This design was run with a modified .lib file in place of the original IHP SG13G2 PDK's. Gate delays, capacitances and power were changed (see the excerpt below), so these are not the results of the original IHP SG13G2. The PDK's .lef, .gds and wire RC files are unchanged.

==> config.mk <==
export PLATFORM = ihp-sg13g2
export DESIGN_NAME = id_ex_alu_issue
export DESIGN_NICKNAME = d
export VERILOG_FILES = /design/src/rtl/id_ex_alu_issue.sv
export SDC_FILE = /design/constraint.sdc
export NUM_CORES = 1
export LEC_CHECK = 0
export BUFFER_PORTS_ARGS = -buffer_cell sg13g2_buf_2
export CORE_MARGIN = 25
export CORE_UTILIZATION = 50
export DETAILED_ROUTE_END_ITERATION = 7
export GPL_TIMING_DRIVEN = 0
export LIB_FILES = /design/modified/sg13g2_stdcell_typ_1p20V_25C.lib
export PLACE_DENSITY = 0.81
export SLEW_MARGIN = 20
export SYNTH_ARGS = -nofsm -noshare
export SYNTH_HDL_FRONTEND = slang
export SYNTH_SLANG_ARGS = --single-unit
==> constraint.sdc <==
create_clock -name clk -period 2.5 [get_ports clk]
set_clock_uncertainty 0.1 [all_clocks]
set_input_delay 0.125 -clock clk [delete_from_list [all_inputs] [get_ports clk]]
set_output_delay 0.125 -clock clk [all_outputs]
set_load 0.005 [all_outputs]
==> src/rtl/id_ex_alu_issue.sv <==
// ID/EX issue stage for the EX-stage ALU: decodes MIPS opcode/funct into the
// 3-bit ALU control code, selects/extends operands and registers them with stall/flush.
module id_ex_alu_issue #(
  parameter int W = 32
) (
  input  logic         clk,
  input  logic         rst_n,
  input  logic         id_valid,
  input  logic         stall,
  input  logic         flush,
  input  logic [5:0]   opcode,
  input  logic [5:0]   funct,
  input  logic [4:0]   shamt,
  input  logic [15:0]  imm16,
  input  logic [W-1:0] rs_data,
  input  logic [W-1:0] rt_data,
  output logic         ex_valid,
  output logic [W-1:0] ex_A,
  output logic [W-1:0] ex_B,
  output logic [2:0]   ex_alu_ctr,
  output logic         ex_ovf_chk,
  output logic         ex_illegal
);

  localparam logic [2:0] ALU_AND = 3'b000;
  localparam logic [2:0] ALU_OR  = 3'b001;
  localparam logic [2:0] ALU_ADD = 3'b010;
  localparam logic [2:0] ALU_XOR = 3'b011;
  localparam logic [2:0] ALU_SLL = 3'b100;
  localparam logic [2:0] ALU_SRL = 3'b101;
  localparam logic [2:0] ALU_SUB = 3'b110;
  localparam logic [2:0] ALU_SLT = 3'b111;

  logic [W-1:0] sext_s;
  logic [W-1:0] zext_s;
  logic [W-1:0] shamt_s;
  logic [W-1:0] lui_s;

  assign sext_s  = {{(W-16){imm16[15]}}, imm16};
  assign zext_s  = {{(W-16){1'b0}}, imm16};
  assign shamt_s = {{(W-5){1'b0}}, shamt};
  assign lui_s   = {imm16, {(W-16){1'b0}}};

  logic [W-1:0] dec_a_s;
  logic [W-1:0] dec_b_s;
  logic [2:0]   dec_ctr_s;
  logic         dec_chk_s;
  logic         dec_ill_s;

  // Combinational decode; unknown encodings fall through to the illegal defaults.
  always_comb begin
    dec_a_s   = {W{1'b0}};
    dec_b_s   = {W{1'b0}};
    dec_ctr_s = ALU_ADD;
    dec_chk_s = 1'b0;
    dec_ill_s = 1'b0;
    case (opcode)
      6'h00: begin
        case (funct)
          6'h20: begin dec_ctr_s = ALU_ADD; dec_a_s = rs_data; dec_b_s = rt_data; dec_chk_s = 1'b1; end
          6'h21: begin dec_ctr_s = ALU_ADD; dec_a_s = rs_data; dec_b_s = rt_data; end
          6'h22: begin dec_ctr_s = ALU_SUB; dec_a_s = rs_data; dec_b_s = rt_data; dec_chk_s = 1'b1; end
          6'h23: begin dec_ctr_s = ALU_SUB; dec_a_s = rs_data; dec_b_s = rt_data; end
          6'h24: begin dec_ctr_s = ALU_AND; dec_a_s = rs_data; dec_b_s = rt_data; end
          6'h25: begin dec_ctr_s = ALU_OR;  dec_a_s = rs_data; dec_b_s = rt_data; end
          6'h26: begin dec_ctr_s = ALU_XOR; dec_a_s = rs_data; dec_b_s = rt_data; end
          6'h2A: begin dec_ctr_s = ALU_SLT; dec_a_s = rs_data; dec_b_s = rt_data; end
          6'h00: begin dec_ctr_s = ALU_SLL; dec_a_s = rt_data; dec_b_s = shamt_s; end
          6'h02: begin dec_ctr_s = ALU_SRL; dec_a_s = rt_data; dec_b_s = shamt_s; end
          6'h04: begin dec_ctr_s = ALU_SLL; dec_a_s = rt_data; dec_b_s = rs_data; end
          6'h06: begin dec_ctr_s = ALU_SRL; dec_a_s = rt_data; dec_b_s = rs_data; end
          default: dec_ill_s = 1'b1;
        endcase
      end
      6'h08: begin dec_ctr_s = ALU_ADD; dec_a_s = rs_data; dec_b_s = sext_s; dec_chk_s = 1'b1; end
      6'h09: begin dec_ctr_s = ALU_ADD; dec_a_s = rs_data; dec_b_s = sext_s; end
      6'h0A: begin dec_ctr_s = ALU_SLT; dec_a_s = rs_data; dec_b_s = sext_s; end
      6'h0C: begin dec_ctr_s = ALU_AND; dec_a_s = rs_data; dec_b_s = zext_s; end
      6'h0D: begin dec_ctr_s = ALU_OR;  dec_a_s = rs_data; dec_b_s = zext_s; end
      6'h0E: begin dec_ctr_s = ALU_XOR; dec_a_s = rs_data; dec_b_s = zext_s; end
      6'h0F: begin dec_ctr_s = ALU_OR;  dec_a_s = lui_s;   dec_b_s = {W{1'b0}}; end
      6'h23, 6'h2B: begin dec_ctr_s = ALU_ADD; dec_a_s = rs_data; dec_b_s = sext_s; end
      6'h04, 6'h05: begin dec_ctr_s = ALU_SUB; dec_a_s = rs_data; dec_b_s = rt_data; end
      default: dec_ill_s = 1'b1;
    endcase
  end

  logic         valid_q, valid_d;
  logic [W-1:0] a_q, a_d;
  logic [W-1:0] b_q, b_d;
  logic [2:0]   ctr_q, ctr_d;
  logic         chk_q, chk_d;
  logic         ill_q, ill_d;

  // Next-state priority: flush bubble, stall hold, idle bubble, then load.
  always_comb begin
    valid_d = valid_q;
    a_d     = a_q;
    b_d     = b_q;
    ctr_d   = ctr_q;
    chk_d   = chk_q;
    ill_d   = ill_q;
    if (flush || (!stall && !id_valid)) begin
      valid_d = 1'b0;
      a_d     = {W{1'b0}};
      b_d     = {W{1'b0}};
      ctr_d   = 3'b000;
      chk_d   = 1'b0;
      ill_d   = 1'b0;
    end else if (!stall) begin
      valid_d = 1'b1;
      a_d     = dec_a_s;
      b_d     = dec_b_s;
      ctr_d   = dec_ctr_s;
      chk_d   = dec_chk_s;
      ill_d   = dec_ill_s;
    end else begin
      valid_d = valid_q;
    end
  end

  // ID/EX pipeline register.
  always_ff @(posedge clk or negedge rst_n) begin
    if (!rst_n) begin
      valid_q <= 1'b0;
      a_q     <= {W{1'b0}};
      b_q     <= {W{1'b0}};
      ctr_q   <= 3'b000;
      chk_q   <= 1'b0;
      ill_q   <= 1'b0;
    end else begin
      valid_q <= valid_d;
      a_q     <= a_d;
      b_q     <= b_d;
      ctr_q   <= ctr_d;
      chk_q   <= chk_d;
      ill_q   <= ill_d;
    end
  end

  assign ex_valid   = valid_q;
  assign ex_A       = a_q;
  assign ex_B       = b_q;
  assign ex_alu_ctr = ctr_q;
  assign ex_ovf_chk = chk_q;
  assign ex_illegal = ill_q;

endmodule

==> ihp-sg13g2_excerpts/config.mk <==
# Excerpt of ihp-sg13g2/config.mk
# The design's config.mk overrides what is set with ?=.
export DONT_USE_CELLS += \
sg13g2_lgcp_1 \
sg13g2_sighold \
sg13g2_slgcp_1 \
sg13g2_dfrbp_2
export MIN_ROUTING_LAYER    ?= Metal2
export MAX_ROUTING_LAYER    ?= Metal5
==> ihp-sg13g2_excerpts/tech.lef <==
# Excerpt of ihp-sg13g2/lef/sg13g2_tech.lef
LAYER Metal1
  TYPE ROUTING ;
  DIRECTION HORIZONTAL ;
  PITCH 0.42 ;
  WIDTH 0.16 ;
END Metal1
LAYER Metal2
  TYPE ROUTING ;
  DIRECTION VERTICAL ;
  PITCH 0.48 ;
  WIDTH 0.20 ;
END Metal2
LAYER Metal3
  TYPE ROUTING ;
  DIRECTION HORIZONTAL ;
  PITCH 0.42 ;
  WIDTH 0.20 ;
END Metal3
LAYER Metal4
  TYPE ROUTING ;
  DIRECTION VERTICAL ;
  PITCH 0.48 ;
  WIDTH 0.20 ;
END Metal4
LAYER Metal5
  TYPE ROUTING ;
  DIRECTION HORIZONTAL ;
  PITCH 0.42 ;
  WIDTH 0.20 ;
END Metal5
# Excerpt of ihp-sg13g2/lef/sg13g2_stdcell.lef
SITE CoreSite
  CLASS CORE ;
  SIZE 0.48 BY 3.78 ;
END CoreSite
==> ihp-sg13g2_excerpts/setRC.tcl <==
# Excerpt of ihp-sg13g2/setRC.tcl
# Resistance in kohm and capacitance in pF, per um of wire. Final timing uses extracted values instead.
set_layer_rc -layer Metal2 -resistance 2.53519E-03 -capacitance 1.69121E-04
set_layer_rc -layer Metal3 -resistance 1.54329E-03 -capacitance 1.82832E-04
set_layer_rc -layer Metal4 -resistance 6.31424E-04 -capacitance 1.66454E-04
set_layer_rc -layer Metal5 -resistance 6.84051E-04 -capacitance 8.57431E-05
set_wire_rc -signal -resistance 2.07259E-03 -capacitance 1.73072E-04
set_wire_rc -clock -resistance 2.48603E-03 -capacitance 1.44812E-04
==> ihp-sg13g2_excerpts/modified/cells.lib <==
/* modified .lib: these are not the original PDK's values */
/* An excerpt, not the whole library; the values are the modified ones that the flow read. Cells:
   for some kinds of gate, the type with the most instances after synthesis. Some cells of the worst
   setup path after synthesis are included. Some of that path's arcs have their delay table, with
   only the index points near the path's slews and loads. Of an arc's conditions, only those that
   set its delay on the path are kept. Further tables are examples, with their first few index
   points only. Everything else is left out. */
/* /design/modified/sg13g2_stdcell_typ_1p20V_25C.lib (modified) */
library (sg13g2_stdcell_typ_1p20V_25C) {
  delay_model : table_lookup;
  capacitive_load_unit (1,pf);
  leakage_power_unit : "1pW";
  time_unit : "1ns";
  voltage_unit : "1V";
  nom_voltage : 1.2;
  power_lut_template (POWER_7x7ds1) {
    variable_1 : input_transition_time;
    variable_2 : total_output_net_capacitance;
  }
  lu_table_template (TIMING_DELAY_7x7ds1) {
    variable_1 : input_net_transition;
    variable_2 : total_output_net_capacitance;
  }
  power_lut_template (passive_POWER_7x1ds1) {
    variable_1 : input_transition_time;
  }
  cell (sg13g2_a221oi_1) {
    area : 14.5152;
    pin (Y) {
      direction : "output";
      function : "!((A1*A2)+(B1*B2)+C1)";
      max_capacitance : 0.3;
      timing () {
        related_pin : "B1";
        timing_sense : negative_unate;
        timing_type : combinational;
        when : "(A1 * !A2 * B2 * !C1)";
        cell_fall (TIMING_DELAY_7x7ds1) {
          index_1 ("0.0186, 0.0966");
          index_2 ("0.001, 0.0234, 0.039");
          values ( \
            "0.0671771, 0.206598, 0.301316", \
            "0.113536, 0.268814, 0.364184" \
          );
        }
      }
    }
    pin (A1) {
      direction : "input";
      capacitance : 0.00302588;
      rise_capacitance : 0.00300008;
      fall_capacitance : 0.00305169;
    }
    pin (A2) {
      direction : "input";
      capacitance : 0.00306252;
      rise_capacitance : 0.00311178;
      fall_capacitance : 0.00301327;
    }
    pin (B1) {
      direction : "input";
      capacitance : 0.00298302;
      rise_capacitance : 0.00297453;
      fall_capacitance : 0.00299151;
    }
    pin (B2) {
      direction : "input";
      capacitance : 0.003081;
      rise_capacitance : 0.00314695;
      fall_capacitance : 0.00301506;
    }
    pin (C1) {
      direction : "input";
      capacitance : 0.00291302;
      rise_capacitance : 0.00299204;
      fall_capacitance : 0.002834;
    }
  }
  cell (sg13g2_a22oi_1) {
    area : 10.8486;
    cell_leakage_power : 63.8779;
    pin (Y) {
      direction : "output";
      function : "!((A1*A2)+(B1*B2))";
      max_capacitance : 0.3;
      internal_power () {
        related_pin : "B2";
        rise_power (POWER_7x7ds1) {
          index_1 ("0.0186, 0.0966");
          index_2 ("0.001, 0.0234");
          values ( \
            "0.00388742, 0.0042545", \
            "0.00348961, 0.00391481" \
          );
        }
      }
    }
    pin (A1) {
      direction : "input";
      capacitance : 0.00316568;
      rise_capacitance : 0.00314218;
      fall_capacitance : 0.00318918;
    }
    pin (A2) {
      direction : "input";
      capacitance : 0.0031576;
      rise_capacitance : 0.00321;
      fall_capacitance : 0.00310522;
    }
    pin (B1) {
      direction : "input";
      capacitance : 0.00309863;
      rise_capacitance : 0.00323855;
      fall_capacitance : 0.00295871;
    }
    pin (B2) {
      direction : "input";
      capacitance : 0.0030757;
      rise_capacitance : 0.00314037;
      fall_capacitance : 0.00301104;
    }
  }
  cell (sg13g2_and2_1) {
    area : 9.072;
    cell_leakage_power : 97.7031;
    pin (X) {
      direction : "output";
      function : "(A*B)";
      max_capacitance : 0.3;
      timing () {
        related_pin : "A";
        timing_sense : positive_unate;
        timing_type : combinational;
        cell_rise (TIMING_DELAY_7x7ds1) {
          index_1 ("0.0186, 0.0966, 0.174");
          index_2 ("0.001, 0.0234");
          values ( \
            "0.0822089, 0.167502", \
            "0.122124, 0.208624", \
            "0.148318, 0.235842" \
          );
        }
      }
    }
    pin (A) {
      direction : "input";
      capacitance : 0.00305107;
      rise_capacitance : 0.00305324;
      fall_capacitance : 0.00304889;
    }
    pin (B) {
      direction : "input";
      capacitance : 0.00304334;
      rise_capacitance : 0.0031074;
      fall_capacitance : 0.00297929;
    }
  }
  cell (sg13g2_buf_1) {
    area : 7.2576;
    cell_leakage_power : 71.7061;
    pin (X) {
      direction : "output";
      function : "A";
      max_capacitance : 0.3;
    }
    pin (A) {
      direction : "input";
      capacitance : 0.00319138;
      rise_capacitance : 0.00323275;
      fall_capacitance : 0.00315001;
    }
  }
  cell (sg13g2_buf_4) {
    area : 14.5152;
    pin (X) {
      direction : "output";
      function : "A";
      max_capacitance : 1.2;
      timing () {
        related_pin : "A";
        timing_sense : positive_unate;
        timing_type : combinational;
        cell_fall (TIMING_DELAY_7x7ds1) {
          index_1 ("0.0186, 0.0966");
          index_2 ("0.001, 0.0936, 0.156");
          values ( \
            "0.0786802, 0.159574, 0.204194", \
            "0.125805, 0.207969, 0.252787" \
          );
        }
      }
    }
    pin (A) {
      direction : "input";
      capacitance : 0.00522003;
      rise_capacitance : 0.00544147;
      fall_capacitance : 0.00499861;
    }
  }
  cell (sg13g2_buf_8) {
    area : 23.5872;
    pin (X) {
      direction : "output";
      function : "A";
      max_capacitance : 2.4;
      timing () {
        related_pin : "A";
        timing_sense : positive_unate;
        timing_type : combinational;
        cell_rise (TIMING_DELAY_7x7ds1) {
          index_1 ("0.0966, 0.174, 0.3294");
          index_2 ("0.001, 0.1872, 0.312");
          values ( \
            "0.118035, 0.211296, 0.26638", \
            "0.149028, 0.244763, 0.299729", \
            "0.193843, 0.295202, 0.349723" \
          );
        }
      }
    }
    pin (A) {
      direction : "input";
      capacitance : 0.0120777;
      rise_capacitance : 0.0122795;
      fall_capacitance : 0.011876;
    }
  }
  cell (sg13g2_dfrbpq_1) {
    area : 48.9888;
    cell_leakage_power : 357.361;
    pin (Q) {
      direction : "output";
      function : "IQ";
      max_capacitance : 0.3;
      timing () {
        related_pin : "CLK";
        timing_sense : non_unate;
        timing_type : rising_edge;
        cell_rise (TIMING_DELAY_7x7ds1) {
          index_1 ("0.0186, 0.0966");
          index_2 ("0.001, 0.0234, 0.039");
          values ( \
            "0.196953, 0.279161, 0.333739", \
            "0.244293, 0.327225, 0.381949" \
          );
        }
      }
    }
    pin (CLK) {
      direction : "input";
      capacitance : 0.00315744;
      rise_capacitance : 0.00338506;
      fall_capacitance : 0.00289187;
      internal_power () {
        rise_power (passive_POWER_7x1ds1) {
          index_1 ("0.0186, 0.0966, 0.174");
          values ( \
            "0.0079537, 0.00767556, 0.00769457" \
          );
        }
      }
    }
    pin (D) {
      direction : "input";
      capacitance : 0.00161837;
      rise_capacitance : 0.00160686;
      fall_capacitance : 0.00162988;
    }
    pin (RESET_B) {
      direction : "input";
      capacitance : 0.00579879;
      rise_capacitance : 0.00581011;
      fall_capacitance : 0.00578935;
    }
    ff (IQ,IQN) {
      clear : "RESET_B'";
      clocked_on : "CLK";
      next_state : "D";
    }
  }
  cell (sg13g2_inv_1) {
    area : 5.4432;
    cell_leakage_power : 52.2927;
    pin (Y) {
      direction : "output";
      function : "!(A)";
      max_capacitance : 0.3;
      timing () {
        related_pin : "A";
        timing_sense : negative_unate;
        timing_type : combinational;
        cell_rise (TIMING_DELAY_7x7ds1) {
          index_1 ("0.0186, 0.0966, 0.174");
          index_2 ("0.001, 0.0234, 0.039");
          values ( \
            "0.0308471, 0.127345, 0.192206", \
            "0.0597501, 0.191068, 0.258513", \
            "0.074189, 0.241545, 0.316856" \
          );
        }
      }
    }
    pin (A) {
      direction : "input";
      capacitance : 0.00375636;
      rise_capacitance : 0.00382415;
      fall_capacitance : 0.00368858;
    }
  }
  cell (sg13g2_mux2_1) {
    area : 18.144;
    cell_leakage_power : 123.169;
    pin (X) {
      direction : "output";
      function : "(!S*A0)+(S*A1)";
      max_capacitance : 0.3;
      timing () {
        related_pin : "A0";
        timing_sense : positive_unate;
        timing_type : combinational;
        cell_rise (TIMING_DELAY_7x7ds1) {
          index_1 ("0.0186, 0.0966");
          index_2 ("0.001, 0.0234, 0.039");
          values ( \
            "0.074652, 0.141382, 0.183326", \
            "0.108209, 0.175254, 0.217289" \
          );
        }
      }
    }
    pin (A0) {
      direction : "input";
      capacitance : 0.00347569;
      rise_capacitance : 0.00352876;
      fall_capacitance : 0.0034226;
    }
    pin (A1) {
      direction : "input";
      capacitance : 0.00360576;
      rise_capacitance : 0.00365862;
      fall_capacitance : 0.0035529;
    }
    pin (S) {
      direction : "input";
      capacitance : 0.00631289;
      rise_capacitance : 0.00637074;
      fall_capacitance : 0.00625504;
    }
  }
  cell (sg13g2_nand3_1) {
    area : 9.072;
    cell_leakage_power : 39.2332;
    pin (Y) {
      direction : "output";
      function : "!(A*B*C)";
      max_capacitance : 0.3;
      timing () {
        related_pin : "A";
        timing_sense : negative_unate;
        timing_type : combinational;
        cell_rise (TIMING_DELAY_7x7ds1) {
          index_1 ("0.0186, 0.0966");
          index_2 ("0.001, 0.0234");
          values ( \
            "0.0348413, 0.121567", \
            "0.0670401, 0.18002" \
          );
        }
      }
    }
    pin (A) {
      direction : "input";
      capacitance : 0.00287977;
      rise_capacitance : 0.00291574;
      fall_capacitance : 0.0028438;
    }
    pin (B) {
      direction : "input";
      capacitance : 0.00300949;
      rise_capacitance : 0.00311491;
      fall_capacitance : 0.00290407;
    }
    pin (C) {
      direction : "input";
      capacitance : 0.00297917;
      rise_capacitance : 0.00310025;
      fall_capacitance : 0.00285809;
    }
  }
  cell (sg13g2_nor2b_1) {
    area : 9.072;
    cell_leakage_power : 82.0625;
    pin (Y) {
      direction : "output";
      function : "!(A+!B_N)";
      max_capacitance : 0.3;
    }
    pin (A) {
      direction : "input";
      capacitance : 0.00312812;
      rise_capacitance : 0.0032072;
      fall_capacitance : 0.00304905;
    }
    pin (B_N) {
      direction : "input";
      capacitance : 0.00242455;
      rise_capacitance : 0.00245686;
      fall_capacitance : 0.00239224;
    }
  }
  cell (sg13g2_nor3_2) {
    area : 16.3296;
    pin (Y) {
      direction : "output";
      function : "!(A+B+C)";
      max_capacitance : 0.6;
      timing () {
        related_pin : "B";
        timing_sense : negative_unate;
        timing_type : combinational;
        cell_rise (TIMING_DELAY_7x7ds1) {
          index_1 ("0.0186, 0.0966, 0.174");
          index_2 ("0.001, 0.0468");
          values ( \
            "0.0692263, 0.288253", \
            "0.0954907, 0.319382", \
            "0.111071, 0.347402" \
          );
        }
      }
    }
    pin (A) {
      direction : "input";
      capacitance : 0.00616287;
      rise_capacitance : 0.00609248;
      fall_capacitance : 0.00623325;
    }
    pin (B) {
      direction : "input";
      capacitance : 0.00615443;
      rise_capacitance : 0.00615266;
      fall_capacitance : 0.00615618;
    }
    pin (C) {
      direction : "input";
      capacitance : 0.00596188;
      rise_capacitance : 0.00614517;
      fall_capacitance : 0.00577858;
    }
  }
  cell (sg13g2_o21ai_1) {
    area : 9.072;
    cell_leakage_power : 74.7176;
    pin (Y) {
      direction : "output";
      function : "!((A1+A2)*B1)";
      max_capacitance : 0.3;
      timing () {
        related_pin : "B1";
        timing_sense : negative_unate;
        timing_type : combinational;
        when : "(!A1 * A2)";
        cell_rise (TIMING_DELAY_7x7ds1) {
          index_1 ("0.0966, 0.174");
          index_2 ("0.001, 0.0234");
          values ( \
            "0.055991, 0.164927", \
            "0.0700138, 0.205464" \
          );
        }
      }
      internal_power () {
        related_pin : "B1";
        rise_power (POWER_7x7ds1) {
          index_1 ("0.0186, 0.0966");
          index_2 ("0.001, 0.0234");
          values ( \
            "0.00198506, 0.00258703", \
            "0.00180529, 0.00231037" \
          );
        }
      }
    }
    pin (A1) {
      direction : "input";
      capacitance : 0.00428187;
      rise_capacitance : 0.00439951;
      fall_capacitance : 0.00416423;
    }
    pin (A2) {
      direction : "input";
      capacitance : 0.00424256;
      rise_capacitance : 0.00447998;
      fall_capacitance : 0.00400515;
    }
    pin (B1) {
      direction : "input";
      capacitance : 0.00407623;
      rise_capacitance : 0.00419052;
      fall_capacitance : 0.00396194;
    }
  }
  cell (sg13g2_or3_1) {
    area : 12.7008;
    pin (X) {
      direction : "output";
      function : "(A+B+C)";
      max_capacitance : 0.3;
      timing () {
        related_pin : "C";
        timing_sense : positive_unate;
        timing_type : combinational;
        cell_fall (TIMING_DELAY_7x7ds1) {
          index_1 ("0.0186, 0.0966");
          index_2 ("0.001, 0.0234");
          values ( \
            "0.176845, 0.294155", \
            "0.221849, 0.340181" \
          );
        }
      }
    }
    pin (A) {
      direction : "input";
      capacitance : 0.00282771;
      rise_capacitance : 0.00283924;
      fall_capacitance : 0.00281619;
    }
    pin (B) {
      direction : "input";
      capacitance : 0.00275512;
      rise_capacitance : 0.00279517;
      fall_capacitance : 0.00271506;
    }
    pin (C) {
      direction : "input";
      capacitance : 0.00261936;
      rise_capacitance : 0.00272434;
      fall_capacitance : 0.00251439;
    }
  }
  cell (sg13g2_or4_1) {
    area : 14.5152;
    cell_leakage_power : 106.734;
    pin (X) {
      direction : "output";
      function : "(A+B+C+D)";
      max_capacitance : 0.3;
      timing () {
        related_pin : "A";
        timing_sense : positive_unate;
        timing_type : combinational;
        cell_fall (TIMING_DELAY_7x7ds1) {
          index_1 ("0.0186, 0.0966, 0.174");
          index_2 ("0.001, 0.0234");
          values ( \
            "0.29253, 0.429068", \
            "0.333641, 0.470146", \
            "0.363296, 0.500784" \
          );
        }
      }
    }
    pin (A) {
      direction : "input";
      capacitance : 0.00282076;
      rise_capacitance : 0.00283511;
      fall_capacitance : 0.0028064;
    }
    pin (B) {
      direction : "input";
      capacitance : 0.00272189;
      rise_capacitance : 0.00276015;
      fall_capacitance : 0.00268365;
    }
    pin (C) {
      direction : "input";
      capacitance : 0.00268619;
      rise_capacitance : 0.00274175;
      fall_capacitance : 0.00263063;
    }
    pin (D) {
      direction : "input";
      capacitance : 0.0025967;
      rise_capacitance : 0.00271036;
      fall_capacitance : 0.00248303;
    }
  }
}
The following results are with the modified .lib, not the original.
The excerpt's cells in the synthesized netlist
- instances and area (library cell ; count ; total area (um^2)):
    o21ai_1 ; 120 ; 1088.6
    dfrbpq_1 ; 70 ; 3429.2
    inv_1 ; 54 ; 293.9
    a22oi_1 ; 52 ; 564.1
    buf_1 ; 41 ; 297.6
    nand3_1 ; 21 ; 190.5
    or4_1 ; 19 ; 275.8
    a221oi_1 ; 17 ; 246.8
    and2_1 ; 17 ; 154.2
    nor2b_1 ; 9 ; 81.6
    mux2_1 ; 4 ; 72.6
    buf_4 ; 3 ; 43.5
    nor3_2 ; 2 ; 32.7
    buf_8 ; 1 ; 23.6
    or3_1 ; 1 ; 12.7
    types not in the excerpt (13) ; 73 ; 725.8
    total ; 504 ; 7533.2

Cell delays on the worst setup path before layout
OpenSTA, ideal clock, no wires.
- path kind: input to register
- input arrival: 0.1250 ns
- arcs (library cell ; pins ; edge in and out ; slew at the input (ns) ; fanout ; load capacitance (pF) ; arc delay (ns)):
    buf_4 ; A -> X ; fall -> fall ; 0.0000 ; 9 ; 0.0283 ; 0.0912
    or4_1 ; A -> X ; fall -> fall ; 0.0450 ; 1 ; 0.0050 ; 0.3308
    buf_4 ; A -> X ; fall -> fall ; 0.0760 ; 10 ; 0.0271 ; 0.1364
    or3_1 ; C -> X ; fall -> fall ; 0.0466 ; 2 ; 0.0082 ; 0.2311
    buf_4 ; A -> X ; fall -> fall ; 0.0786 ; 10 ; 0.0436 ; 0.1526
    nor3_2 ; B -> Y ; fall -> rise ; 0.0615 ; 2 ; 0.0152 ; 0.1527
    buf_8 ; A -> X ; rise -> rise ; 0.1534 ; 10 ; 0.0298 ; 0.1554
    a221oi_1 ; B1 -> Y ; rise -> fall ; 0.0433 ; 1 ; 0.0040 ; 0.1010
    o21ai_1 ; B1 -> Y ; fall -> rise ; 0.1339 ; 1 ; 0.0016 ; 0.0660
- arrival: 1.5423 ns
- data required time: 2.2272 ns
- setup slack: 0.6850 ns

The following results are with the modified .lib, not the original.
==> results.yml <==
clock_tree:
  cts-root-buf: "buf_4"
  numCtsBuffers: 17
  cts_buffer_depth: 2
  cts_setup_buffers: 0
  insertion_delay_ps: 500
  ctsHtreeMaxLevel: 4
  cts_tree: "built"
  clock_sinks: 70
  path_clk_slew_ps: 50
worst_setup_path:
  r2r_slack_ps: 1190
  worstPathRequired_ps: 2750
  crit_fanout: 8
  rr_worst_depth: 4
  rr_endpoint: "ex_B[4]"
  worstSetupEndpointType: "flop"
  worstSetupPathType: "in -> reg"
  start_kind: "input pin"
  worst-endpoint-arrival_ps: 2680
  r2r-start: "ex_B[4]"
grt:
  grt_pass1_wl_um: 42400
  grt_start_max_net_pins: 17
  globalRouteTotalUtil: 0.1312
  antenna_found_initial: 0
  grt-ovfl-total: 0
  first_global_vias: 5517
synth:
  yosys.area_share.simple: 0.1703
  syn_avg_cell_area_um2: 14.95
  synth-compound-area-share: 0.2702
  ys_types: 28
  synth_xor_area_frac: 0
  netlist_area_um2: 7535
  yosysWarnings: 1
  muxShareOfSynthArea: 0.009634
  synth_comb_area_leader: "compound AO/OA/AOI/OAI gates"
  netlist_instances: 504
  yosysSeqAreaShare: 0.4552
  ys_seq_elements: 70
  syn-num-nets: 606
sta:
  hold_viol_final: 0
  period_needed_ps: 2430
  holdWs_ps: 15.39
  fmax_mhz: 411.6
  setup_viol: 0
  tightest_slew_ps: 888.3
  drv_fanout: 1
  timing.final.crit_share: 0.9718
  max-slew-margin-rel: 0.6457
  final-max-slew-violation-count: 0
  rsz0062_at_grt: "no"
final_layout:
  diodes: 0
  area_growth_pct: 53.89
  finalNetCount: 950
  finalNonFillerCells: 856
  fill_cells: 596
  drive_gt1_frac: 0.2360
routing:
  drt_iter0_drc: 559
  viasPerCell: 6.542
  routed_wl_um: 29200
  wl_metal2_um: 13940
  routedWlPerCell_um: 34.11
  wl_metal3_um: 13110
  drt_drc_violations_left: 0
  num_vias: 5600
  ant_nets: 0
  dr.pass1.iters: 5
  wl_metal4_um: 2080
placed_design:
  dp.cells: 727
  gp_congestion: 0.5734
  io_buffers: 168
  dp_hpwl_um: 21680
floorplanning:
  io_pins: 172
  taps: 0
  rows: 32
  initial_core_util: 0.5109
  die_h_um: 172.8
  dieArea_um2: 29850
  die_x_um: 172.8
  core_area_um2: 14750
run_status:
  violations: "fanout limit"
  outcome: "finished, violations left"
power_and_ir_drop:
  cellPowerDensity_nw_per_um2: 197.7
  peakVddDrop_v: 0.003163
  p_leak_nw: 212.7
job:
  drv_cap: 0
hold_path:
  hp-class: "in -> async"
==> through the flow <==
stage	area [um^2]	power, mW	TNS (ps)	util	worst slack, ps
after detailed placement	9458	1.359	-6148	0.6414	-526.9
final	11600	2.293	0	0.7863	70.41
after global routing	11600	2.373	0	0.7863	3.595
after global placement	9059	1.335	0	0.6143	435.3
after CTS	11590	2.287	0	0.7858	3.702
after floorplan	7535	1.218	0	-	685.0
==> registers in the layout, indices dropped and copies added (netlist names) <==
signal      cells
ex_illegal      1
ex_valid        1
ex_ovf_chk      1
ex_alu_ctr      3
ex_B           32
ex_A           32
==> cells in the final DEF (no fill, tap or decap), drive strengths merged <==
cell type	Yosys	routed
dlygate4sd3	0	102
nor4	3	3
and3	1	1
or2	1	1
a221oi	17	17
nor2	5	5
nand4	1	1
inv	54	54
or3	1	1
nor3	8	8
a22oi	52	52
and2	17	17
nor2b	9	9
a21oi	8	8
a21o	5	5
nand2	15	15
dfrbpq	70	70
or4	19	19
buf	51	301
nand3b	18	18
and4	1	1
nand3	21	21
mux2	4	4
o21ai	120	120
nand2b	3	3
==> power by group <==
part           total [mW]  internal, mW  switching [mW]
Sequential           1.10          1.10         0.00557
Clock               0.859         0.470           0.388
Combinational       0.331         0.155           0.176
Total                2.29          1.72           0.570
==> cells by family after synthesis <==
kind of cell           count (synthesis)
AOI/OAI and AO/OA                    202
and+or+nand+nor                      123
buffers and inverters                105
DFF                                   70
muxes                                  4
==> critical path, stage by stage <==
cell           delay [ps]
buf_4                  70
buf_1                 180
inv_1                 230
a22oi_1               180
a21oi_1               170
buf_2                 160
buf_1                 280
buf_1                 220
buf_1                 290
o21ai_1               150
o21ai_1               140
dlygate4sd3_1         510
==> cell usage after synthesis <==
| master | count | area share |
|---|---|---|
| nand4_1 | 1 | 0.0014 |
| buf_4 | 3 | 0.0058 |
| and4_1 | 1 | 0.0019 |
| inv_1 | 54 | 0.039 |
| or2_1 | 1 | 0.0012 |
| nor4_1 | 3 | 0.0043 |
| a21o_1 | 5 | 0.0084 |
| a221oi_1 | 17 | 0.033 |
| nor3_1 | 6 | 0.0072 |
| a22oi_1 | 52 | 0.075 |
| o21ai_1 | 120 | 0.14 |
| nand2b_1 | 3 | 0.0036 |
| and2_1 | 17 | 0.020 |
| or3_1 | 1 | 0.0017 |
| nor3_2 | 2 | 0.0043 |
| and3_2 | 1 | 0.0017 |
| mux2_1 | 4 | 0.0096 |
| dfrbpq_1 | 70 | 0.46 |
| nand3b_1 | 18 | 0.030 |
| a21oi_1 | 8 | 0.0096 |
| buf_8 | 1 | 0.0031 |
| nand3_1 | 21 | 0.025 |
| nor2_1 | 5 | 0.0048 |
| or4_1 | 19 | 0.037 |
| nand2_1 | 15 | 0.014 |
| buf_2 | 6 | 0.0072 |
| buf_1 | 41 | 0.039 |
| nor2b_1 | 9 | 0.011 |
==> how the worst max path moves through the flow <==
stage                     startpoint        to
final                      opcode[2]  ex_A[25]
after CTS                  opcode[2]   ex_B[6]
after global routing       opcode[2]  ex_A[25]
after floorplan            opcode[2]   ex_B[6]
after detailed placement   opcode[2]   ex_B[6]
after global placement     opcode[4]  ex_A[24]
==> timing repair <==
action	4_1_cts	5_1_grt
endpoints found under the hold margin	67	0
setup endpoints to repair	0	17
gates resized for setup	0	4
hold buffers	102	0
==> routing by layer <==
metal / global-route usage / up-vias / share of wire
Metal1: - / 2577 / -
Metal2: 0.3245 / 2637 / 0.48
Metal3: 0.2072 / 378 / 0.45
Metal4: 0.006914 / 8 / 0.071
Metal5: 0.0001203 / - / 0.0021
==> cell type report <==
cell class,instances,area (um^2),area share
clock buffer,27,464.5,0.04006
timing repair buffer,325,3596,0.3101
sequential,70,3429,0.2957
inverter,54,293.9,0.02535
buffer,51,419.1,0.03614
multi-input combinational,329,3393,0.2926
Power figures use the tool's default switching activity.
